This design was run with a modified .lib file in place of the original IHP SG13G2 PDK's. Gate delays, capacitances and power were changed (see the excerpt below), so these are not the results of the original IHP SG13G2. The PDK's .lef, .gds and wire RC files are unchanged.

$ cat src/rtl/btn_uart_cmd_arbiter_pkg.sv
// Shared command codes, ASCII constants, FSM encodings and the UART byte decoder
// for the button/UART command arbiter.
package btn_uart_cmd_arbiter_pkg;

  localparam logic [2:0] CMD_L    = 3'd0;
  localparam logic [2:0] CMD_R    = 3'd1;
  localparam logic [2:0] CMD_C    = 3'd2;
  localparam logic [2:0] CMD_MODE = 3'd3;
  localparam logic [2:0] CMD_UD   = 3'd4;

  localparam logic [7:0] ASCII_L_UP = 8'h4C;
  localparam logic [7:0] ASCII_L_LO = 8'h6C;
  localparam logic [7:0] ASCII_R_UP = 8'h52;
  localparam logic [7:0] ASCII_R_LO = 8'h72;
  localparam logic [7:0] ASCII_C_UP = 8'h43;
  localparam logic [7:0] ASCII_C_LO = 8'h63;
  localparam logic [7:0] ASCII_M_UP = 8'h4D;
  localparam logic [7:0] ASCII_M_LO = 8'h6D;
  localparam logic [7:0] ASCII_U_UP = 8'h55;
  localparam logic [7:0] ASCII_U_LO = 8'h75;
  localparam logic [7:0] ASCII_CR   = 8'h0D;
  localparam logic [7:0] ASCII_LF   = 8'h0A;

  typedef enum logic [1:0] {
    ST_IDLE  = 2'd0,
    ST_ISSUE = 2'd1,
    ST_GAP   = 2'd2
  } state_t;

  // valid: byte maps to a command; ignore: line terminator, silently dropped
  typedef struct packed {
    logic       valid;
    logic       ignore;
    logic [2:0] cmd;
  } dec_t;

  function automatic dec_t decode_byte(input logic [7:0] b);
    dec_t d;
    d.valid  = 1'b1;
    d.ignore = 1'b0;
    d.cmd    = CMD_L;
    case (b)
      ASCII_L_UP, ASCII_L_LO: d.cmd = CMD_L;
      ASCII_R_UP, ASCII_R_LO: d.cmd = CMD_R;
      ASCII_C_UP, ASCII_C_LO: d.cmd = CMD_C;
      ASCII_M_UP, ASCII_M_LO: d.cmd = CMD_MODE;
      ASCII_U_UP, ASCII_U_LO: d.cmd = CMD_UD;
      ASCII_CR, ASCII_LF: begin
        d.valid  = 1'b0;
        d.ignore = 1'b1;
      end
      default: d.valid = 1'b0;
    endcase
    return d;
  endfunction

endpackage

$ cat src/rtl/btn_uart_cmd_arbiter_cmd_fifo.sv
// Small synchronous FIFO holding decoded UART commands. A push into a full FIFO
// is accepted when a pop happens in the same cycle.
module btn_uart_cmd_arbiter_cmd_fifo #(
  parameter int DEPTH  = 4,
  parameter int ADDR_W = 2,
  parameter int WIDTH  = 3
) (
  input  logic              clk,
  input  logic              reset,
  input  logic              i_push,
  input  logic              i_pop,
  input  logic [WIDTH-1:0]  i_din,
  output logic [WIDTH-1:0]  o_dout,
  output logic [ADDR_W:0]   o_count,
  output logic              o_full,
  output logic              o_empty
);

  localparam logic [ADDR_W:0] FULL_CNT = (ADDR_W+1)'(DEPTH);

  logic [WIDTH-1:0]  r_mem [DEPTH];
  logic [ADDR_W-1:0] r_wr_ptr;
  logic [ADDR_W-1:0] r_rd_ptr;
  logic [ADDR_W:0]   r_count;
  logic              w_do_pop;
  logic              w_do_push;

  assign o_full    = (r_count == FULL_CNT);
  assign o_empty   = (r_count == '0);
  assign w_do_pop  = i_pop & ~o_empty;
  assign w_do_push = i_push & (~o_full | w_do_pop);
  assign o_dout    = r_mem[r_rd_ptr];
  assign o_count   = r_count;

  // Pointer and occupancy bookkeeping
  always_ff @(posedge clk) begin
    if (reset) begin
      r_wr_ptr <= '0;
      r_rd_ptr <= '0;
      r_count  <= '0;
    end else begin
      if (w_do_push) r_wr_ptr <= r_wr_ptr + ADDR_W'(1);
      if (w_do_pop)  r_rd_ptr <= r_rd_ptr + ADDR_W'(1);
      case ({w_do_push, w_do_pop})
        2'b10:   r_count <= r_count + (ADDR_W+1)'(1);
        2'b01:   r_count <= r_count - (ADDR_W+1)'(1);
        default: r_count <= r_count;
      endcase
    end
  end

  // Storage array; contents need no reset because occupancy gates every read
  always_ff @(posedge clk) begin
    if (w_do_push) r_mem[r_wr_ptr] <= i_din;
  end

endmodule

$ cat src/rtl/btn_uart_cmd_arbiter.sv
// Merges edge-detected button pulses and UART ASCII commands into a single paced
// stream of one-cycle button pulses plus mode/up-down switch overrides. Physical
// buttons always win over queued UART commands.
module btn_uart_cmd_arbiter
  import btn_uart_cmd_arbiter_pkg::*;
#(
  parameter int GAP_CYCLES = 4,
  parameter int FIFO_DEPTH = 4,
  parameter int ADDR_W     = 2
) (
  input  logic              clk,
  input  logic              reset,
  input  logic              i_btn_L,
  input  logic              i_btn_R,
  input  logic              i_btn_C,
  input  logic              i_sw_watch_stopwatch,
  input  logic              i_sw_up_down,
  input  logic [7:0]        i_rx_data,
  input  logic              i_rx_done,
  output logic              o_btn_L,
  output logic              o_btn_R,
  output logic              o_btn_C,
  output logic              o_sw_watch_stopwatch,
  output logic              o_sw_up_down,
  output logic [ADDR_W:0]   o_fifo_count,
  output logic              o_drop,
  output logic              o_cmd_err,
  output logic              o_busy
);

  localparam int GAP_W = $clog2(GAP_CYCLES + 1);
  localparam logic [GAP_W-1:0] GAP_LAST = GAP_W'(GAP_CYCLES - 1);

  state_t           r_state;
  state_t           w_state_nxt;
  logic [GAP_W-1:0] r_gap_cnt;
  logic [2:0]       r_cmd;
  logic             r_p_L;
  logic             r_p_R;
  logic             r_p_C;
  logic             r_mode_tgl;
  logic             r_ud_tgl;
  logic             r_drop;
  logic             r_cmd_err;

  dec_t             w_dec;
  logic             w_push;
  logic             w_pop;
  logic             w_full;
  logic             w_empty;
  logic [2:0]       w_fifo_dout;
  logic             w_clr_L;
  logic             w_clr_R;
  logic             w_clr_C;
  logic             w_load;
  logic [2:0]       w_load_cmd;

  assign w_dec  = decode_byte(i_rx_data);
  assign w_push = i_rx_done & w_dec.valid;

  btn_uart_cmd_arbiter_cmd_fifo #(
    .DEPTH  (FIFO_DEPTH),
    .ADDR_W (ADDR_W),
    .WIDTH  (3)
  ) u_cmd_fifo (
    .clk     (clk),
    .reset   (reset),
    .i_push  (w_push),
    .i_pop   (w_pop),
    .i_din   (w_dec.cmd),
    .o_dout  (w_fifo_dout),
    .o_count (o_fifo_count),
    .o_full  (w_full),
    .o_empty (w_empty)
  );

  // Sticky pending flags: a new pulse re-arms even in the cycle its flag is consumed
  always_ff @(posedge clk) begin
    if (reset) begin
      r_p_L <= 1'b0;
      r_p_R <= 1'b0;
      r_p_C <= 1'b0;
    end else begin
      r_p_L <= (r_p_L & ~w_clr_L) | i_btn_L;
      r_p_R <= (r_p_R & ~w_clr_R) | i_btn_R;
      r_p_C <= (r_p_C & ~w_clr_C) | i_btn_C;
    end
  end

  // Next-state logic: physical C>L>R first, then the UART queue
  always_comb begin
    w_state_nxt = r_state;
    w_pop       = 1'b0;
    w_clr_L     = 1'b0;
    w_clr_R     = 1'b0;
    w_clr_C     = 1'b0;
    w_load      = 1'b0;
    w_load_cmd  = CMD_L;
    case (r_state)
      ST_IDLE: begin
        if (r_p_C) begin
          w_clr_C     = 1'b1;
          w_load      = 1'b1;
          w_load_cmd  = CMD_C;
          w_state_nxt = ST_ISSUE;
        end else if (r_p_L) begin
          w_clr_L     = 1'b1;
          w_load      = 1'b1;
          w_load_cmd  = CMD_L;
          w_state_nxt = ST_ISSUE;
        end else if (r_p_R) begin
          w_clr_R     = 1'b1;
          w_load      = 1'b1;
          w_load_cmd  = CMD_R;
          w_state_nxt = ST_ISSUE;
        end else if (!w_empty) begin
          w_pop       = 1'b1;
          w_load      = 1'b1;
          w_load_cmd  = w_fifo_dout;
          w_state_nxt = ST_ISSUE;
        end
      end
      ST_ISSUE: w_state_nxt = ST_GAP;
      ST_GAP: begin
        if (r_gap_cnt == GAP_LAST) w_state_nxt = ST_IDLE;
      end
      default: w_state_nxt = ST_IDLE;
    endcase
  end

  // FSM state register and gap counter
  always_ff @(posedge clk) begin
    if (reset) begin
      r_state   <= ST_IDLE;
      r_gap_cnt <= '0;
    end else begin
      r_state <= w_state_nxt;
      if (r_state == ST_ISSUE)    r_gap_cnt <= '0;
      else if (r_state == ST_GAP) r_gap_cnt <= r_gap_cnt + GAP_W'(1);
    end
  end

  // Command being issued; only meaningful while in ISSUE so it carries no reset
  always_ff @(posedge clk) begin
    if (w_load) r_cmd <= w_load_cmd;
  end

  // Switch override toggles flip at the end of the ISSUE cycle
  always_ff @(posedge clk) begin
    if (reset) begin
      r_mode_tgl <= 1'b0;
      r_ud_tgl   <= 1'b0;
    end else if (r_state == ST_ISSUE) begin
      if (r_cmd == CMD_MODE) r_mode_tgl <= ~r_mode_tgl;
      if (r_cmd == CMD_UD)   r_ud_tgl   <= ~r_ud_tgl;
    end
  end

  // Registered one-cycle status pulses for lost and unrecognised bytes
  always_ff @(posedge clk) begin
    if (reset) begin
      r_drop    <= 1'b0;
      r_cmd_err <= 1'b0;
    end else begin
      r_drop    <= w_push & w_full & ~w_pop;
      r_cmd_err <= i_rx_done & ~w_dec.valid & ~w_dec.ignore;
    end
  end

  assign o_btn_L              = (r_state == ST_ISSUE) && (r_cmd == CMD_L);
  assign o_btn_R              = (r_state == ST_ISSUE) && (r_cmd == CMD_R);
  assign o_btn_C              = (r_state == ST_ISSUE) && (r_cmd == CMD_C);
  assign o_sw_watch_stopwatch = i_sw_watch_stopwatch ^ r_mode_tgl;
  assign o_sw_up_down         = i_sw_up_down ^ r_ud_tgl;
  assign o_drop               = r_drop;
  assign o_cmd_err            = r_cmd_err;
  assign o_busy               = (r_state != ST_IDLE);

endmodule

$ cat config.mk
export PLATFORM = ihp-sg13g2
export DESIGN_NAME = btn_uart_cmd_arbiter
export DESIGN_NICKNAME = d
export VERILOG_FILES = /design/src/rtl/btn_uart_cmd_arbiter_pkg.sv /design/src/rtl/btn_uart_cmd_arbiter_cmd_fifo.sv /design/src/rtl/btn_uart_cmd_arbiter.sv
export SDC_FILE = /design/constraint.sdc
export NUM_CORES = 1
export LEC_CHECK = 0
export BUFFER_PORTS_ARGS = -buffer_cell sg13g2_buf_2
export CAP_MARGIN = 20
export CORE_ASPECT_RATIO = 0.5
export CORE_MARGIN = 22
export CORE_UTILIZATION = 45
export DETAILED_ROUTE_END_ITERATION = 10
export LIB_FILES = /design/modified/sg13g2_stdcell_typ_1p20V_25C.lib
export PLACE_DENSITY_LB_ADDON = 0.15
export SETUP_SLACK_MARGIN = 0.4
export SLEW_MARGIN = 20
export SYNTH_ARGS = -nofsm -noshare
export SYNTH_HDL_FRONTEND = slang
export SYNTH_HIERARCHICAL = 1
export SYNTH_SLANG_ARGS = --single-unit
$ cat constraint.sdc
create_clock -name clk -period 1.77 [get_ports clk]
set_input_delay 0.2655 -clock clk [delete_from_list [all_inputs] [get_ports clk]]
set_output_delay 0.2655 -clock clk [all_outputs]
set_load 0.03 [all_outputs]
$ cat ihp-sg13g2_excerpts/config.mk
# Some lines of ihp-sg13g2/config.mk
# A value set with ?= is a default, which the design's own settings replace.
export DONT_USE_CELLS += \
sg13g2_lgcp_1 \
sg13g2_sighold \
sg13g2_slgcp_1 \
sg13g2_dfrbp_2
export MIN_ROUTING_LAYER    ?= Metal2
export MAX_ROUTING_LAYER    ?= Metal5
$ cat ihp-sg13g2_excerpts/tech.lef
# Some lines of ihp-sg13g2/lef/sg13g2_tech.lef
LAYER Metal1
  TYPE ROUTING ;
  DIRECTION HORIZONTAL ;
  PITCH 0.42 ;
  WIDTH 0.16 ;
END Metal1
LAYER Metal2
  TYPE ROUTING ;
  DIRECTION VERTICAL ;
  PITCH 0.48 ;
  WIDTH 0.20 ;
END Metal2
LAYER Metal3
  TYPE ROUTING ;
  DIRECTION HORIZONTAL ;
  PITCH 0.42 ;
  WIDTH 0.20 ;
END Metal3
LAYER Metal4
  TYPE ROUTING ;
  DIRECTION VERTICAL ;
  PITCH 0.48 ;
  WIDTH 0.20 ;
END Metal4
LAYER Metal5
  TYPE ROUTING ;
  DIRECTION HORIZONTAL ;
  PITCH 0.42 ;
  WIDTH 0.20 ;
END Metal5
# Some lines of ihp-sg13g2/lef/sg13g2_stdcell.lef
SITE CoreSite
  CLASS CORE ;
  SIZE 0.48 BY 3.78 ;
END CoreSite
$ cat ihp-sg13g2_excerpts/setRC.tcl
# Some lines of ihp-sg13g2/setRC.tcl
# Resistance in kohm and capacitance in pF, per um of wire. Final timing uses extracted values instead.
set_layer_rc -layer Metal2 -resistance 2.53519E-03 -capacitance 1.69121E-04
set_layer_rc -layer Metal3 -resistance 1.54329E-03 -capacitance 1.82832E-04
set_layer_rc -layer Metal4 -resistance 6.31424E-04 -capacitance 1.66454E-04
set_layer_rc -layer Metal5 -resistance 6.84051E-04 -capacitance 8.57431E-05
set_wire_rc -signal -resistance 2.07259E-03 -capacitance 1.73072E-04
set_wire_rc -clock -resistance 2.48603E-03 -capacitance 1.44812E-04
$ cat ihp-sg13g2_excerpts/modified/cells.lib
/* modified .lib (not the original values) */
/* Excerpt of the modified library that the flow read. It holds, for a selection of cell families,
   the type with the most total area after synthesis of run 1. Some cells of the worst setup path
   after layout of run 1 are included. Delay tables are given for some arcs of that path, cut to the
   rows and columns near its slews and loads. Further tables are examples, with their first few
   index points only. Other cells, attributes and tables are omitted. */
/* /design/modified/sg13g2_stdcell_typ_1p20V_25C.lib (modified) */
library (sg13g2_stdcell_typ_1p20V_25C) {
  delay_model : table_lookup;
  capacitive_load_unit (1,pf);
  leakage_power_unit : "1pW";
  time_unit : "1ns";
  voltage_unit : "1V";
  input_threshold_pct_fall : 50;
  input_threshold_pct_rise : 50;
  nom_voltage : 1.2;
  output_threshold_pct_fall : 50;
  output_threshold_pct_rise : 50;
  slew_lower_threshold_pct_fall : 20;
  slew_lower_threshold_pct_rise : 20;
  slew_upper_threshold_pct_fall : 80;
  slew_upper_threshold_pct_rise : 80;
  power_lut_template (POWER_7x7ds1) {
    variable_1 : input_transition_time;
    variable_2 : total_output_net_capacitance;
  }
  lu_table_template (TIMING_DELAY_7x7ds1) {
    variable_1 : input_net_transition;
    variable_2 : total_output_net_capacitance;
  }
  power_lut_template (passive_POWER_7x1ds1) {
    variable_1 : input_transition_time;
  }
  cell (sg13g2_a21oi_1) {
    area : 9.072;
    cell_leakage_power : 267.876;
    pin (Y) {
      direction : "output";
      function : "!((A1*A2)+B1)";
      max_capacitance : 0.3;
      timing () {
        related_pin : "A1";
        timing_sense : negative_unate;
        timing_type : combinational;
        cell_rise (TIMING_DELAY_7x7ds1) {
          index_1 ("0.0186, 0.0966, 0.174");
          index_2 ("0.001, 0.0234, 0.039");
          values ( \
            "0.041281, 0.157259, 0.236488", \
            "0.0639301, 0.185823, 0.265425", \
            "0.0763282, 0.209838, 0.290453" \
          );
        }
      }
    }
    pin (A1) {
      direction : "input";
      capacitance : 0.00289336;
      rise_capacitance : 0.00286648;
      fall_capacitance : 0.00292024;
    }
    pin (A2) {
      direction : "input";
      capacitance : 0.00292751;
      rise_capacitance : 0.00297199;
      fall_capacitance : 0.00288303;
    }
    pin (B1) {
      direction : "input";
      capacitance : 0.00276316;
      rise_capacitance : 0.00283085;
      fall_capacitance : 0.00269548;
    }
  }
  cell (sg13g2_and4_1) {
    area : 14.5152;
    pin (X) {
      direction : "output";
      function : "(A*B*C*D)";
      max_capacitance : 0.3;
      timing () {
        related_pin : "C";
        timing_sense : positive_unate;
        timing_type : combinational;
        cell_rise (TIMING_DELAY_7x7ds1) {
          index_1 ("0.0186, 0.0966");
          index_2 ("0.001, 0.0234");
          values ( \
            "0.204872, 0.330527", \
            "0.247617, 0.373708" \
          );
        }
      }
    }
    pin (A) {
      direction : "input";
      capacitance : 0.00260675;
      rise_capacitance : 0.00259204;
      fall_capacitance : 0.00262145;
    }
    pin (B) {
      direction : "input";
      capacitance : 0.00274537;
      rise_capacitance : 0.00278329;
      fall_capacitance : 0.00270744;
    }
    pin (C) {
      direction : "input";
      capacitance : 0.00274031;
      rise_capacitance : 0.00278847;
      fall_capacitance : 0.00269215;
    }
    pin (D) {
      direction : "input";
      capacitance : 0.00274907;
      rise_capacitance : 0.00280761;
      fall_capacitance : 0.00269051;
    }
  }
  cell (sg13g2_and4_2) {
    area : 16.3296;
    cell_leakage_power : 368.704;
    pin (X) {
      direction : "output";
      function : "(A*B*C*D)";
      max_capacitance : 0.6;
    }
    pin (A) {
      direction : "input";
      capacitance : 0.00261104;
      rise_capacitance : 0.00260145;
      fall_capacitance : 0.00262064;
    }
    pin (B) {
      direction : "input";
      capacitance : 0.00274184;
      rise_capacitance : 0.00278489;
      fall_capacitance : 0.00269879;
    }
    pin (C) {
      direction : "input";
      capacitance : 0.00273943;
      rise_capacitance : 0.00279267;
      fall_capacitance : 0.00268619;
    }
    pin (D) {
      direction : "input";
      capacitance : 0.00274681;
      rise_capacitance : 0.0028104;
      fall_capacitance : 0.00268322;
    }
  }
  cell (sg13g2_buf_8) {
    area : 23.5872;
    cell_leakage_power : 803.52;
    pin (X) {
      direction : "output";
      function : "A";
      max_capacitance : 2.4;
      timing () {
        related_pin : "A";
        timing_sense : positive_unate;
        timing_type : combinational;
        cell_rise (TIMING_DELAY_7x7ds1) {
          index_1 ("0.0966, 0.174, 0.3294");
          index_2 ("0.001, 0.1872");
          values ( \
            "0.120845, 0.216327", \
            "0.152576, 0.25059", \
            "0.198459, 0.30223" \
          );
        }
      }
    }
    pin (A) {
      direction : "input";
      capacitance : 0.00779486;
      rise_capacitance : 0.00792505;
      fall_capacitance : 0.00766468;
    }
  }
  cell (sg13g2_dfrbpq_1) {
    area : 48.9888;
    cell_leakage_power : 1092.5;
    pin (Q) {
      direction : "output";
      function : "IQ";
      max_capacitance : 0.3;
    }
    pin (CLK) {
      direction : "input";
      capacitance : 0.00290816;
      rise_capacitance : 0.00311782;
      fall_capacitance : 0.00266357;
      internal_power () {
        rise_power (passive_POWER_7x1ds1) {
          index_1 ("0.0186, 0.0966");
          values ( \
            "0.0100526, 0.00970106" \
          );
        }
      }
    }
    pin (D) {
      direction : "input";
      capacitance : 0.0014906;
      rise_capacitance : 0.00148001;
      fall_capacitance : 0.00150121;
    }
    pin (RESET_B) {
      direction : "input";
      capacitance : 0.00534099;
      rise_capacitance : 0.00535142;
      fall_capacitance : 0.0053323;
    }
    ff (IQ,IQN) {
      clear : "RESET_B'";
      clocked_on : "CLK";
      next_state : "D";
    }
  }
  cell (sg13g2_dfrbpq_2) {
    area : 50.8032;
    pin (Q) {
      direction : "output";
      function : "IQ";
      max_capacitance : 0.6;
      timing () {
        related_pin : "CLK";
        timing_sense : non_unate;
        timing_type : rising_edge;
        cell_fall (TIMING_DELAY_7x7ds1) {
          index_1 ("0.0186, 0.0966");
          index_2 ("0.001, 0.0468, 0.078");
          values ( \
            "0.210163, 0.288753, 0.332927", \
            "0.25751, 0.336009, 0.380231" \
          );
        }
      }
    }
    pin (CLK) {
      direction : "input";
      capacitance : 0.00291801;
      rise_capacitance : 0.00312802;
      fall_capacitance : 0.002673;
    }
    pin (D) {
      direction : "input";
      capacitance : 0.00149444;
      rise_capacitance : 0.001484;
      fall_capacitance : 0.0015049;
    }
    pin (RESET_B) {
      direction : "input";
      capacitance : 0.00538726;
      rise_capacitance : 0.00539813;
      fall_capacitance : 0.00537819;
    }
    ff (IQ,IQN) {
      clear : "RESET_B'";
      clocked_on : "CLK";
      next_state : "D";
    }
  }
  cell (sg13g2_inv_1) {
    area : 5.4432;
    cell_leakage_power : 74.3438;
    pin (Y) {
      direction : "output";
      function : "!(A)";
      max_capacitance : 0.3;
      timing () {
        related_pin : "A";
        timing_sense : negative_unate;
        timing_type : combinational;
        cell_rise (TIMING_DELAY_7x7ds1) {
          index_1 ("0.0186, 0.0966");
          index_2 ("0.001, 0.0234, 0.039");
          values ( \
            "0.0246776, 0.101876, 0.153764", \
            "0.0478001, 0.152855, 0.20681" \
          );
        }
      }
    }
    pin (A) {
      direction : "input";
      capacitance : 0.0025807;
      rise_capacitance : 0.00262728;
      fall_capacitance : 0.00253414;
    }
  }
  cell (sg13g2_mux2_1) {
    area : 18.144;
    cell_leakage_power : 352.265;
    pin (X) {
      direction : "output";
      function : "(!S*A0)+(S*A1)";
      max_capacitance : 0.3;
      timing () {
        related_pin : "A0";
        timing_sense : positive_unate;
        timing_type : combinational;
        cell_rise (TIMING_DELAY_7x7ds1) {
          index_1 ("0.0186, 0.0966");
          index_2 ("0.001, 0.0234");
          values ( \
            "0.0800954, 0.151691", \
            "0.1161, 0.188033" \
          );
        }
      }
      internal_power () {
        related_pin : "S";
        rise_power (POWER_7x7ds1) {
          index_1 ("0.0186, 0.0966");
          index_2 ("0.001, 0.0234, 0.039");
          values ( \
            "0.00780602, 0.00813334, 0.00815699", \
            "0.00772747, 0.00803819, 0.00808841" \
          );
        }
      }
    }
    pin (A0) {
      direction : "input";
      capacitance : 0.00266933;
      rise_capacitance : 0.00271009;
      fall_capacitance : 0.00262856;
    }
    pin (A1) {
      direction : "input";
      capacitance : 0.00276923;
      rise_capacitance : 0.00280982;
      fall_capacitance : 0.00272863;
    }
    pin (S) {
      direction : "input";
      capacitance : 0.0048483;
      rise_capacitance : 0.00489273;
      fall_capacitance : 0.00480387;
    }
  }
  cell (sg13g2_nand3b_1) {
    area : 12.7008;
    cell_leakage_power : 160.084;
    pin (Y) {
      direction : "output";
      function : "!(!A_N*B*C)";
      max_capacitance : 0.3;
      timing () {
        related_pin : "A_N";
        timing_sense : positive_unate;
        timing_type : combinational;
        cell_rise (TIMING_DELAY_7x7ds1) {
          index_1 ("0.0186, 0.0966");
          index_2 ("0.001, 0.0234, 0.039");
          values ( \
            "0.0450245, 0.09799, 0.133522", \
            "0.0724445, 0.125929, 0.161581" \
          );
        }
      }
    }
    pin (A_N) {
      direction : "input";
      capacitance : 0.00264485;
      rise_capacitance : 0.0026805;
      fall_capacitance : 0.00260918;
    }
    pin (B) {
      direction : "input";
      capacitance : 0.00353798;
      rise_capacitance : 0.00366376;
      fall_capacitance : 0.00341218;
    }
    pin (C) {
      direction : "input";
      capacitance : 0.00355791;
      rise_capacitance : 0.00370227;
      fall_capacitance : 0.00341355;
    }
  }
  cell (sg13g2_nor2_1) {
    area : 7.2576;
    cell_leakage_power : 121.898;
    pin (Y) {
      direction : "output";
      function : "!(A+B)";
      max_capacitance : 0.3;
      internal_power () {
        related_pin : "B";
        rise_power (POWER_7x7ds1) {
          index_1 ("0.0186, 0.0966, 0.174");
          index_2 ("0.001, 0.0234, 0.039");
          values ( \
            "0.00212556, 0.00252312, 0.00252551", \
            "0.00204618, 0.0022821, 0.0023159", \
            "0.00219281, 0.00226105, 0.00227917" \
          );
        }
      }
    }
    pin (A) {
      direction : "input";
      capacitance : 0.00294946;
      rise_capacitance : 0.00292181;
      fall_capacitance : 0.0029771;
    }
    pin (B) {
      direction : "input";
      capacitance : 0.00283149;
      rise_capacitance : 0.00290299;
      fall_capacitance : 0.00275998;
    }
  }
  cell (sg13g2_nor2b_2) {
    area : 12.7008;
    pin (Y) {
      direction : "output";
      function : "!(A+!B_N)";
      max_capacitance : 0.6;
      timing () {
        related_pin : "A";
        timing_sense : negative_unate;
        timing_type : combinational;
        cell_rise (TIMING_DELAY_7x7ds1) {
          index_1 ("0.0186, 0.0966");
          index_2 ("0.001, 0.0468");
          values ( \
            "0.0248847, 0.135204", \
            "0.0415573, 0.163817" \
          );
        }
      }
    }
    pin (A) {
      direction : "input";
      capacitance : 0.0055015;
      rise_capacitance : 0.00565314;
      fall_capacitance : 0.00534987;
    }
    pin (B_N) {
      direction : "input";
      capacitance : 0.00260006;
      rise_capacitance : 0.00264327;
      fall_capacitance : 0.00255684;
    }
  }
  cell (sg13g2_o21ai_1) {
    area : 9.072;
    cell_leakage_power : 231.751;
    pin (Y) {
      direction : "output";
      function : "!((A1+A2)*B1)";
      max_capacitance : 0.3;
      timing () {
        related_pin : "A1";
        timing_sense : negative_unate;
        timing_type : combinational;
        cell_rise (TIMING_DELAY_7x7ds1) {
          index_1 ("0.0186, 0.0966");
          index_2 ("0.001, 0.0234, 0.039");
          values ( \
            "0.0655047, 0.219154, 0.324364", \
            "0.0934413, 0.250911, 0.356399" \
          );
        }
      }
    }
    pin (A1) {
      direction : "input";
      capacitance : 0.00316926;
      rise_capacitance : 0.00325633;
      fall_capacitance : 0.00308218;
    }
    pin (A2) {
      direction : "input";
      capacitance : 0.00314016;
      rise_capacitance : 0.00331589;
      fall_capacitance : 0.00296444;
    }
    pin (B1) {
      direction : "input";
      capacitance : 0.00301705;
      rise_capacitance : 0.00310164;
      fall_capacitance : 0.00293246;
    }
  }
  cell (sg13g2_or3_1) {
    area : 12.7008;
    cell_leakage_power : 201.173;
    pin (X) {
      direction : "output";
      function : "(A+B+C)";
      max_capacitance : 0.3;
      timing () {
        related_pin : "A";
        timing_sense : positive_unate;
        timing_type : combinational;
        cell_rise (TIMING_DELAY_7x7ds1) {
          index_1 ("0.0186, 0.0966, 0.174");
          index_2 ("0.001, 0.0234, 0.039");
          values ( \
            "0.075531, 0.15467, 0.205811", \
            "0.123367, 0.202968, 0.254062", \
            "0.15589, 0.236768, 0.287818" \
          );
        }
      }
    }
    pin (A) {
      direction : "input";
      capacitance : 0.00313902;
      rise_capacitance : 0.00315182;
      fall_capacitance : 0.00312623;
    }
    pin (B) {
      direction : "input";
      capacitance : 0.00305843;
      rise_capacitance : 0.0031029;
      fall_capacitance : 0.00301396;
    }
    pin (C) {
      direction : "input";
      capacitance : 0.00290773;
      rise_capacitance : 0.00302426;
      fall_capacitance : 0.0027912;
    }
  }
  cell (sg13g2_tiehi) {
    area : 7.2576;
    cell_leakage_power : 131.81;
    pin (L_HI) {
      direction : "output";
      function : "1";
    }
  }
  cell (sg13g2_xor2_1) {
    area : 14.5152;
    cell_leakage_power : 314.189;
    pin (X) {
      direction : "output";
      function : "(A^B)";
      max_capacitance : 0.3;
      timing () {
        related_pin : "A";
        timing_sense : non_unate;
        timing_type : combinational;
        cell_rise (TIMING_DELAY_7x7ds1) {
          index_1 ("0.0186, 0.0966");
          index_2 ("0.001, 0.0234, 0.039");
          values ( \
            "0.0599007, 0.19448, 0.286654", \
            "0.0890864, 0.228242, 0.320716" \
          );
        }
      }
    }
    pin (A) {
      direction : "input";
      capacitance : 0.0052282;
      rise_capacitance : 0.00529042;
      fall_capacitance : 0.00516596;
    }
    pin (B) {
      direction : "input";
      capacitance : 0.00467341;
      rise_capacitance : 0.00474726;
      fall_capacitance : 0.00459955;
    }
  }
}
The following results are with the modified .lib, not the original.
=== After elaboration in Yosys (flattened, before gate mapping) ===
Memories as Yosys holds them, arrays and structs flattened. A register that Yosys moved wholly into a read port is not among the register bits.
Index checks and enable logic that the tools add are counted.

* Memories: 1
* Register bits: 22
* Input bits: 16
* Memory bits (writable): 12
* Word-level logic and storage cells: 128

{| class="wikitable"
|+ Memories
! memory !! depth !! width !! read ports !! clocked after memory_dff !! wr ports !! line !! RTL
|-
| u_cmd_fifo.r_mem || 4 || 3 || 1 || 1 || 1 || btn_uart_cmd_arbiter_cmd_fifo.sv:21 || <nowiki>logic [WIDTH-1:0] r_mem [DEPTH];</nowiki>
|}

* Reductions and logical operators: 20
* Bitwise operators: 27
* Multiplexer cells: 36
* Add/sub/neg operators: 5
* Equal/unequal tests: 24

{| class="wikitable"
|+ Operator list
! operator !! number
|-
| == test 8 x 7 -> 1 bit, second input constant || 10
|-
| 2-to-1 mux 1 bit || 22
|-
| 2-to-1 mux 2 bit || 11
|-
| == test 8 x 4 -> 1 bit, second input constant || 2
|-
| case mux 3 bit (4 select lines) || 1
|-
| OR reduction 2 bit || 6
|-
| inverter 1 bit || 11
|-
| bitwise AND 1 bit || 10
|-
| OR reduction 10 bit || 1
|-
| == test 3 x 2 -> 1 bit, second input constant || 3
|-
| adder 3 x 1 -> 3 bit, second input constant || 2
|-
| == test 3 bit, second input constant || 2
|-
| logical NOT 3 bit || 2
|-
| case mux 2 bit (3 select lines) || 1
|-
| case mux 3 bit (2 select lines) || 1
|-
| AND reduction 2 bit || 3
|-
| != test 5 bit, second input constant || 1
|-
| OR reduction 5 bit || 1
|-
| adder 2 x 1 -> 2 bit, second input constant || 2
|-
| == test 2 x 1 -> 1 bit, second input constant || 2
|-
| == test 2 bit, second input constant || 2
|-
| OR 1 bit || 4
|-
| nonzero test 2 bit || 2
|-
| == test 3 x 1 -> 1 bit, second input constant || 1
|-
| other kinds (6) || 9
|}

=== Longest topological paths before layout ===
Gate-level depths: netlist of run 1.

* Depth in word-level cells: 11
* Depth in mapped cells: 9
* Depth with buffers taken out: 8

=== Hierarchy ===
Netlist of run 1, hierarchy kept.

{| class="wikitable"
|+ Modules (own cells, without submodules)
! module !! cells each !! times used !! area each (µm²) !! sequential area each (µm²)
|-
| btn_uart_cmd_arbiter_cmd_fifo || 84 || 1 || 1894.2 || 1028.8
|-
| btn_uart_cmd_arbiter || 108 || 1 || 1663.8 || 734.8
|}

=== Worst setup path before layout of run 1 ===
Ideal clock, no wire load.

* Path type: input -> register
* Start point: in i_rx_data[2]
* End point: mem u_cmd_fifo.r_mem[3][0]
* Path buffers: 0
* Data arrival time: 1376 ps
* Setup slack: 239 ps
* Setup time: 154 ps
* Stages: 8
* Path through: nor2b_2 > and4_2 > a221oi_1 > nor2b_1 > nand2_1 > a21oi_2 > and2_1 > mux2_1

* Longest elaborated chain between the ends: 7
* Elaborated cells on any way between the ends: 21
* Those cells by class: eq/ne (10); mux (4); bitwise (2); reduce/logical (5)

{| class="wikitable"
|+ RTL lines
! what !! line !! RTL
|-
| from (decl) || btn_uart_cmd_arbiter.sv:18 || <nowiki>input logic [7:0] i_rx_data,</nowiki>
|-
| == test 8 x 7 -> 1 bit || btn_uart_cmd_arbiter_pkg.sv:42 || <nowiki>case (b)</nowiki>
|-
| OR reduction 10 bit (no line) * || -- ||
|-
| 2-to-1 mux 1 bit * || btn_uart_cmd_arbiter_pkg.sv:42 ||
|-
| bitwise AND 1 bit * || btn_uart_cmd_arbiter.sv:59 || <nowiki>assign w_push = i_rx_done & w_dec.valid;</nowiki>
|-
| via w_push || btn_uart_cmd_arbiter.sv:47 || <nowiki>logic w_push;</nowiki>
|-
| bitwise AND 1 bit * || btn_uart_cmd_arbiter_cmd_fifo.sv:31 || <nowiki>assign w_do_push = i_push & (~o_full | w_do_pop);</nowiki>
|-
| 2-to-1 mux 1 bit * || btn_uart_cmd_arbiter_cmd_fifo.sv:54 || <nowiki>if (w_do_push) r_mem[r_wr_ptr] <= i_din;</nowiki>
|-
| 2-to-1 mux 1 bit (not written as such) * || btn_uart_cmd_arbiter_cmd_fifo.sv:54 ||
|-
| to (decl) || btn_uart_cmd_arbiter_cmd_fifo.sv:21 ||
|}

Mark *: on every way through the listed nets, which the timed path passes. The rest lies on a longest branch.

=== Worst setup path in the final report of run 1 ===
* Start point: reg r_state[1]
* End point: out o_btn_C

* Longest elaborated chain between the ends: 2

{| class="wikitable"
|+ RTL lines
! what !! line !! RTL
|-
| from (decl) || btn_uart_cmd_arbiter.sv:34 || <nowiki>state_t r_state;</nowiki>
|-
| from (signal assigned) || btn_uart_cmd_arbiter.sv:137 || <nowiki>r_state <= w_state_nxt;</nowiki>
|-
| == test 2 x 1 -> 1 bit || btn_uart_cmd_arbiter.sv:172 || <nowiki>assign o_btn_C = (r_state == ST_ISSUE) && (r_cmd == CMD_C);</nowiki>
|-
| logical AND 1 bit || btn_uart_cmd_arbiter.sv:172 ||
|-
| to (decl) || btn_uart_cmd_arbiter.sv:22 || <nowiki>output logic o_btn_C,</nowiki>
|}

Every way passes these cells.

=== The excerpt's cells in the synthesized netlist of run 1 ===
{| class="wikitable"
|+ Cells by type
! cell type !! number !! area of all instances (µm²)
|-
| dfrbpq_1 || 36 || 1763.6
|-
| mux2_1 || 13 || 235.9
|-
| nor2_1 || 20 || 145.2
|-
| a21oi_1 || 15 || 136.1
|-
| nand3b_1 || 7 || 88.9
|-
| xor2_1 || 5 || 72.6
|-
| o21ai_1 || 7 || 63.5
|-
| inv_1 || 10 || 54.4
|-
| and4_2 || 3 || 49.0
|-
| buf_8 || 2 || 47.2
|-
| and4_1 || 2 || 29.0
|-
| or3_1 || 2 || 25.4
|-
| tiehi || 2 || 14.5
|-
| nor2b_2 || 1 || 12.7
|-
| types not in the excerpt (21) || 67 || 820.0
|-
| all cells || 192 || 3558.0
|}

=== Cell delays on the worst setup path of the routed design of run 1 ===
With extracted wires. A load is pins plus wire; the timer also models wire resistance, so a delay can differ from the table's value at that load.

* Path type: register -> output
* Launch clock arrival: 0.2999 ns

{| class="wikitable"
|+ Arcs
! cell type !! arc !! transitions !! wire delay to the input (ns) !! input transition (ns) !! fanout !! load (pF) !! cell delay (ns)
|-
| dfrbpq_2 || CLK to Q || rise to fall || 0.0000 || 0.0547 || 2 || 0.0120 || 0.2509
|-
| buf_8 || A to X || fall to fall || 0.0001 || 0.0400 || 4 || 0.0154 || 0.1010
|-
| nor2b_2 || A to Y || fall to rise || 0.0000 || 0.0283 || 2 || 0.0089 || 0.0462
|-
| and4_1 || C to X || rise to rise || 0.0001 || 0.0438 || 1 || 0.0123 || 0.2818
|-
| buf_8 || A to X || rise to rise || 0.0002 || 0.1112 || 1 || 0.0333 || 0.1432
|}

* Data arrival time: 1.1243 ns
* Data required time: 1.5045 ns
* Setup slack: 0.3802 ns

The following results are with the modified .lib, not the original.
==> metrics.md, run 1 <==
| Metric | Value |
|---|---|
| ANT cells | `0` |
| Total GRT Usage | `4.70%` |
| # setup viols final | `0` |
| Logic pwr share | `8.9%` |
| Period minus WS final | `1.39 ns` |
| Number of port buffers | `26` |
| RSZ-0062 raised after global routing | `yes` |
| CTS tree | `built` |
| Row count | `16` |
| Net Sw Frac | `16.9%` |
| Starting density of the core | `47.0%` |
| Vias in the first global route | `1,579` |
| Clock Tree Root | `buf_4` |
| CP required | `1.50 ns` |
| Max-slew violation count | `0` |
| Clock Sinks | `36` |
| Final Routed Wirelength | `5.89 mm` |
| Synth Register Bits | `36` |
| Simple-gate share of the synthesized area | `23.7%` |
| Maximum clock path buffer count | `2` |
| Initial antenna violation count | `0` |
| Flop pwr share | `59.0%` |
| Most common cell after layout, fill and taps aside | `tiehi` |
| Die Area | `18,100 sq um` |
| Final worst setup slack | `0.380 ns` |
| Sequential cell area | `1770 sq um` |
| Xor and xnor area share after synthesis | `3.67%` |
| Post-Place Cell Area | `4000 sq um` |
| Critical Path AT | `1.12 ns` |
| Startpoint types | `flop` |
| PD cells | `404 nW/um^2` |
| Fin crit share | `78.5%` |
| Post-Synthesis Cell Area | `3560 sq um` |
| Max VDD drop | `4.20 mV` |
| Power Internal | `1.47 mW` |
| Fin. Hold Viols | `0` |
| Largest net degree at the start of global routing | `9` |
| Die height | `107 microns` |
| Crit Path Category | `flop to primary output` |
| Register area share after synthesis | `49.6%` |
| Area growth syn-to-layout | `22.9%` |
| Post-synthesis compound-gate area fraction | `8.11%` |
| Most frequent cells in the layout | `36 x tiehi, 30 x dfrbpq_1, 29 x buf_2, 19 x nor2_1, 19 x buf_1` |
| Detailed Place HPWL | `4.44 mm` |
| First-pass GRT wire length | `9.34 mm` |
| Status | `finished clean` |
| Crit end category | `primary output` |
| Switch Pwr | `0.298 mW` |
| Multiplexer share of the synthesized area | `9.84%` |
| Leakage | `466 nW` |
| Final Power | `1.77 mW` |
| ANT nets after route | `0` |
| Post-route cell area | `4370 sq um` |
| TritonCTS Buffers | `9` |
| RePlAce Congestion | `0.512` |
| Rel. slew slack | `90.7%` |
| Via count | `1,491` |
| Library cells used by synthesis | `35` |
| Worst-Margin Slew | `0.233 ns` |
| Synthesized instance count | `192` |
| Die width | `170 microns` |
| Total gr overflow | `0` |
| H-tree lvl count | `3` |
| Max-fanout violation count | `0` |
| Pre-CTS setup slack | `0.0802 ns` |
| Initial drt markers | `61` |
| Fillers | `431` |
| Largest family of logic cells by synthesized area | `simple AND/OR/NAND/NOR gates` |
| Max Cap Viol | `0` |
| Vias per inst | `5.23` |
| Layout net count | `296` |
| Routed len/inst | `20.7 microns` |
| Class of the worst hold path | `primary input to flop` |
| Area of the multi-input gates | `1630 sq um` |
| # IOs | `27` |
| Worst-path fanout max | `4` |
| Post-route DRC violation count | `0` |
| Fmax achieved | `720 MHz` |
| Clk pwr share | `32.1%` |
| Ys Warns | `4` |
| Clock Skew | `0.00928 ns` |
| Worst-path clk slew | `0.06 ns` |
| Setup total negative slack | `0 ns` |
| TAP cells | `0` |
| Final hold slack | `0.128 ns` |
| Core area | `7580 sq um` |
| Share of cells above drive strength 1 | `23.9%` |
| Worst skew pair latency | `0.31 ns` |
| Mean Syn Cell Area | `18.5 sq um` |
| CTS Hold Bufs | `0` |
| Drt pass-1 iters | `4` |
[cell type report]
cell class / instances / share of cell area, %
clock buffers: 16 / 4.81
tie cells: 36 / 5.97
multi-input cells: 139 / 37.3
flip-flops and latches: 36 / 40.6
inverters: 10 / 1.24
repair buffers: 48 / 10.1
[repair_timing]
item	CTS	global route
setup buffers	4	10
resized for setup	8	10
endpoints found under the setup margin	21	20
endpoints found under the hold margin	0	0
pin swaps	6	7
[registers in the layout, indices dropped and copies added (netlist names), named ones only]
name,cells
r_cmd,3
u_cmd_fifo/r_wr_ptr,2
r_state,2
r_p_L,1
o_cmd_err,1
r_ud_tgl,1
r_p_C,1
r_gap_cnt,3
u_cmd_fifo/o_count,3
r_p_R,1
u_cmd_fifo/r_rd_ptr,2
u_cmd_fifo/r_mem,12
r_mode_tgl,1
o_drop,1
[metrics by stage]
step	utilization, %	std cells
4_1_cts	56.5	275
3_5_place_dp	52.8	255
5_1_grt	57.7	285
6_report	57.7	285
2_1_floorplan	-	226
3_3_place_gp	52.8	255
[logic make-up after synthesis]
family                 after synthesis
AO/OA/AOI/OAI                       29
XOR/XNOR                             9
buffers and inverters               15
flip-flops                          36
multiplexers                        16
other                                2
AND/OR/NAND/NOR                     85
[synth_stat cells]
library cell,instances,area share [%]
buf_4,1,0.41
a221oi_1,1,0.41
xor2_1,5,2.0
mux2_1,13,6.6
a21oi_2,1,0.41
nand3b_1,7,2.5
and4_1,2,0.82
a21oi_1,15,3.8
nor2b_1,10,2.5
nand2b_2,2,0.82
or3_1,2,0.71
a22oi_1,2,0.61
nor4_1,5,1.5
nand2b_1,7,1.8
or2_1,2,0.51
mux4_1,3,3.2
buf_8,2,1.3
xnor2_1,4,1.6
dfrbpq_1,36,50
nor2_1,20,4.1
o21ai_1,7,1.8
nand2_1,5,1.0
a21o_1,3,1.1
nor3_2,3,1.4
inv_1,10,1.5
and4_2,3,1.4
nand3_1,5,1.3
nor2b_2,1,0.36
and2_1,4,1.0
tiehi,2,0.41
or2_2,1,0.31
buf_1,1,0.20
buf_16,1,1.3
nand4_1,2,0.61
nor3_1,4,1.0
[power groups by stage]
stage                     combinational, mW  clock [mW]  sequential [mW]
after detailed placement              0.130           0             1.06
after global placement                0.128           0             1.06
final                                 0.158       0.567             1.04
after global routing                  0.175       0.612             1.04
after CTS                             0.147       0.577             1.04
after floorplan                       0.101           0             1.05
[final timing paths]
path / startpoint / end / slack (ns) / cells after the start
setup / recovery: r_state[1]$_SDFFE_PP0P_ / o_btn_C / 0.38 / 4
hold / removal: i_btn_R / r_p_R$_SDFF_PP0_ / 0.13 / 3
setup reg to reg: r_state[0]$_SDFFE_PP0P_ / u_cmd_fifo/o_count[1]$_SDFFE_PP0P_ / 0.45 / 8
hold reg to reg: r_cmd[0]$_SDFFCE_PP0P_ / r_cmd[0]$_SDFFCE_PP0P_ / 0.39 / 2
[per-layer routing]
layer   share of wire (%)  routed length, microns  vias to the layer above  GRT usage (%)
Metal1                  -                       -                      851              -
Metal3                 43                    2530                       12           7.26
Metal5                  0                       0                        -              0
Metal2                 56                    3310                      628           12.3
Metal4               0.80                      47                        0              0
[critical path, stage by stage (launching register included)]
cell and delay, ns:
dfrbpq_2 0.25, buf_8 0.10, nor2b_2 0.05, and4_1 0.28
buf_8 0.14
Power figures use the tool's default switching activity.
==> run 2, diff against run 1 <==
==> constraint.sdc (replaced) <==
create_clock -name clk -period 1.1 [get_ports clk]
set_input_delay 0.165 -clock clk [delete_from_list [all_inputs] [get_ports clk]]
set_output_delay 0.165 -clock clk [all_outputs]
set_load 0.03 [all_outputs]
The following results are with the modified .lib, not the original.
==> run 2 against run 1 <==
The run now ends with setup timing unresolved; register-to-register slack lost 0.71 ns; sequential power grew 62%; via count grew 17%; utilization rose by 15 points; first-iteration DRC count grew 54%; sequential share of layout area down 8.2 points; clock-buffer cell count stayed put; critical path depth up 4; combinational power grew to 2.8 times the previous value; largest power group unchanged; highest routed layer unchanged.
==> metrics.md, run 2 (same netlist as run 1, synthesis figures left out) <==
| Metric | Value |
|---|---|
| Status | `finished with violations (was finished clean)` |
| Failing checks | `setup timing` |
| Max-fanout violation count | `0 (unchanged)` |
| Final worst setup slack | `-0.255 ns (was 0.380 ns)` |
| Class of the worst hold path | `primary input to flop (unchanged)` |
| Period minus WS final | `1.36 ns` |
| Slowest cell on crit path | `dfrbpq_2 (was and4_1)` |
| Finished Layout Cells | `333 (was 285)` |
| Metal4 Routed Length | `182 microns (was 47 microns)` |
| Core area | `7580 sq um (unchanged)` |
| Most common cell after layout, fill and taps aside | `buf_1 (was tiehi)` |
| Fillers | `326 (was 431)` |
| RSZ-0062 raised after global routing | `yes (unchanged)` |
| Via count | `1,744 (was 1,491)` |
| Initial drt markers | `94 (was 61)` |
| PD cells | `550 nW/um^2 (was 404 nW/um^2)` |
| Max Cap Viol | `0 (unchanged)` |
| Metal2 WL | `3.82 mm (was 3.31 mm)` |
| TritonCTS Buffers | `9 (unchanged)` |
| Post-route cell area | `5500 sq um (was 4370 sq um)` |
| # setup viols final | `26 (was 0)` |
| Detailed Place HPWL | `4.94 mm (was 4.44 mm)` |
| Area growth syn-to-layout | `54.5% (was 22.9%)` |
| First-pass GRT wire length | `10.5 mm (was 9.34 mm)` |
| H-tree lvl count | `3 (unchanged)` |
| Total GRT Usage | `5.18% (was 4.70%)` |
| Total gr overflow | `0 (unchanged)` |
| Worst skew pair latency | `0.31 ns (about the same)` |
| Vias per inst | `5.24 (was 5.23)` |
| ANT nets after route | `0 (unchanged)` |
| Max VDD drop | `9.52 mV (was 4.20 mV)` |
| Die Area | `18,100 sq um (unchanged)` |
| Leakage | `350 nW (was 466 nW)` |
| Rel. slew slack | `91.0% (was 90.7%)` |
| Post-Place Cell Area | `4310 sq um (was 4000 sq um)` |
| Clock Sinks | `36 (unchanged)` |
| Reg2reg setup slack | `-0.26 ns (was 0.45 ns)` |
| RePlAce Congestion | `0.516 (was 0.512)` |
| Share of cells above drive strength 1 | `30.0% (was 23.9%)` |
| ANT cells | `0 (unchanged)` |
| Initial antenna violation count | `0 (unchanged)` |
| Number of port buffers | `26 (unchanged)` |
| Metal3 wire len | `2.89 mm (was 2.53 mm)` |
| Critical Path AT | `1.50 ns (was 1.12 ns)` |
| Starting density of the core | `47.0% (unchanged)` |
| Clock Tree Root | `buf_4 (unchanged)` |
| Crit end category | `flop (was primary output)` |
| Post-route DRC violation count | `0 (unchanged)` |
| Worst-path clk slew | `0.06 ns (about the same)` |
| Fin. Hold Viols | `0 (unchanged)` |
| Slowest cell delay on critical path | `0.25 ns (was 0.28 ns)` |
| TAP cells | `0 (unchanged)` |
| Worst-Margin Slew | `0.226 ns (was 0.233 ns)` |
| Maximum clock path buffer count | `2 (unchanged)` |
| Startpoint types | `flop (unchanged)` |
| Layout net count | `344 (was 296)` |
| Most frequent cells in the layout | `48 x buf_1, 36 x tiehi, 28 x dfrbpq_1, 21 x buf_8, 20 x nor2_1 (was 36 x tiehi, 30 x dfrbpq_1, 29 x buf_2, 19 x nor2_1, 19 x buf_1)` |
| Row count | `16 (unchanged)` |
| Largest net degree at the start of global routing | `9 (unchanged)` |
| Clock Skew | `0.0105 ns (was 0.00928 ns)` |
| CP Cell Sequence | `or2_1 -> nand2b_2 -> nor3_2 -> buf_2 -> nor2b_2 -> a22oi_1 -> or2_2 -> a21oi_2 (was buf_8 -> nor2b_2 -> and4_1 -> buf_8)` |
| WP buf/inv | `1 (was 2)` |
| Max FFs per register | `12 (unchanged)` |
| Worst-path fanout max | `4 (unchanged)` |
| # IOs | `27 (unchanged)` |
| CP required | `1.25 ns (was 1.50 ns)` |
| CP delay by family, top | `simple AND/OR/NAND/NOR gates (unchanged)` |
| Final Routed Wirelength | `6.89 mm (was 5.89 mm)` |
| Fin crit share | `123%` |
| Die width | `170 microns (unchanged)` |
| Drt pass-1 iters | `4 (unchanged)` |
| Die height | `107 microns (unchanged)` |
| Routed len/inst | `20.7 microns (about the same)` |
| Crit Path Category | `flop to flop (was flop to primary output)` |
| Largest Register | `u_cmd_fifo/r_mem (unchanged)` |
| CTS tree | `built (unchanged)` |
| Vias in the first global route | `1,728 (was 1,579)` |
| Max-slew violation count | `0 (unchanged)` |
| Fmax achieved | `738 MHz` |
| Inst Count DP | `292 (was 255)` |
run 2: repair_timing:
item / in CTS / in global routing
setup buffers: 11 / 12
setup endpoints to repair: 47 / 47
gates resized for setup: 59 / 30
hold buffers: 1 / 1
endpoints found under the hold margin: 1 / 1
pin swaps: 6 / 7
run 2: final cells by class:
type	instances	area, sq um	area share [%]
Clock buffer	16	210	3.83
Inverter	10	56.2	1.02
Multi-Input combinational cell	139	1710	31.2
Sequential cell	36	1780	32.4
Tie cell	36	261	4.75
Timing Repair Buffer	96	1480	26.9
run 2: stage by stage:
step	worst slack [ns]	power, mW	utilization (%)	hold slack, ns	TNS, ns
2_1_floorplan	-0.406	1.87	-	0.223	-6.33
3_3_place_gp	-0.303	1.95	56.9	0.328	-4.71
3_5_place_dp	-0.366	1.95	56.9	0.337	-5.36
4_1_cts	-0.250	2.92	67.7	0.00865	-4.67
5_1_grt	-0.345	3.12	72.5	0.00328	-6.63
6_report	-0.255	3.02	72.5	0.0253	-4.28
run 2: routing by layer:
layer   GRT usage (%)  share of wire [%]
Metal2           13.2                 55
Metal4              0                2.6
Metal5              0                  0
Metal3           8.24                 42
run 2: worst register-to-register path, stage by stage, from the launching register on:
cell,delay [ns]
dfrbpq_2,0.25
or2_1,0.14
nand2b_2,0.10
nor3_2,0.12
buf_2,0.17
nor2b_2,0.11
a22oi_1,0.07
or2_2,0.17
a21oi_2,0.06
run 2: final timing paths:
check,start,to,cells past startpoint
max,r_state[1]$_SDFFE_PP0P_,u_cmd_fifo/o_count[1]$_SDFFE_PP0P_,8
min,i_btn_R,r_p_R$_SDFF_PP0_,3
max reg2reg,r_state[1]$_SDFFE_PP0P_,u_cmd_fifo/o_count[1]$_SDFFE_PP0P_,8
min reg2reg,u_cmd_fifo/r_rd_ptr[1]$_SDFFE_PP0P_,u_cmd_fifo/r_rd_ptr[1]$_SDFFE_PP0P_,2
run 2: where the power goes:
| group | internal [mW] | switching (mW) |
|---|---|---|
| Combinational | 0.272 | 0.164 |
| Clock | 0.587 | 0.324 |
| Sequential | 1.65 | 0.0246 |
| Total | 2.51 | 0.512 |
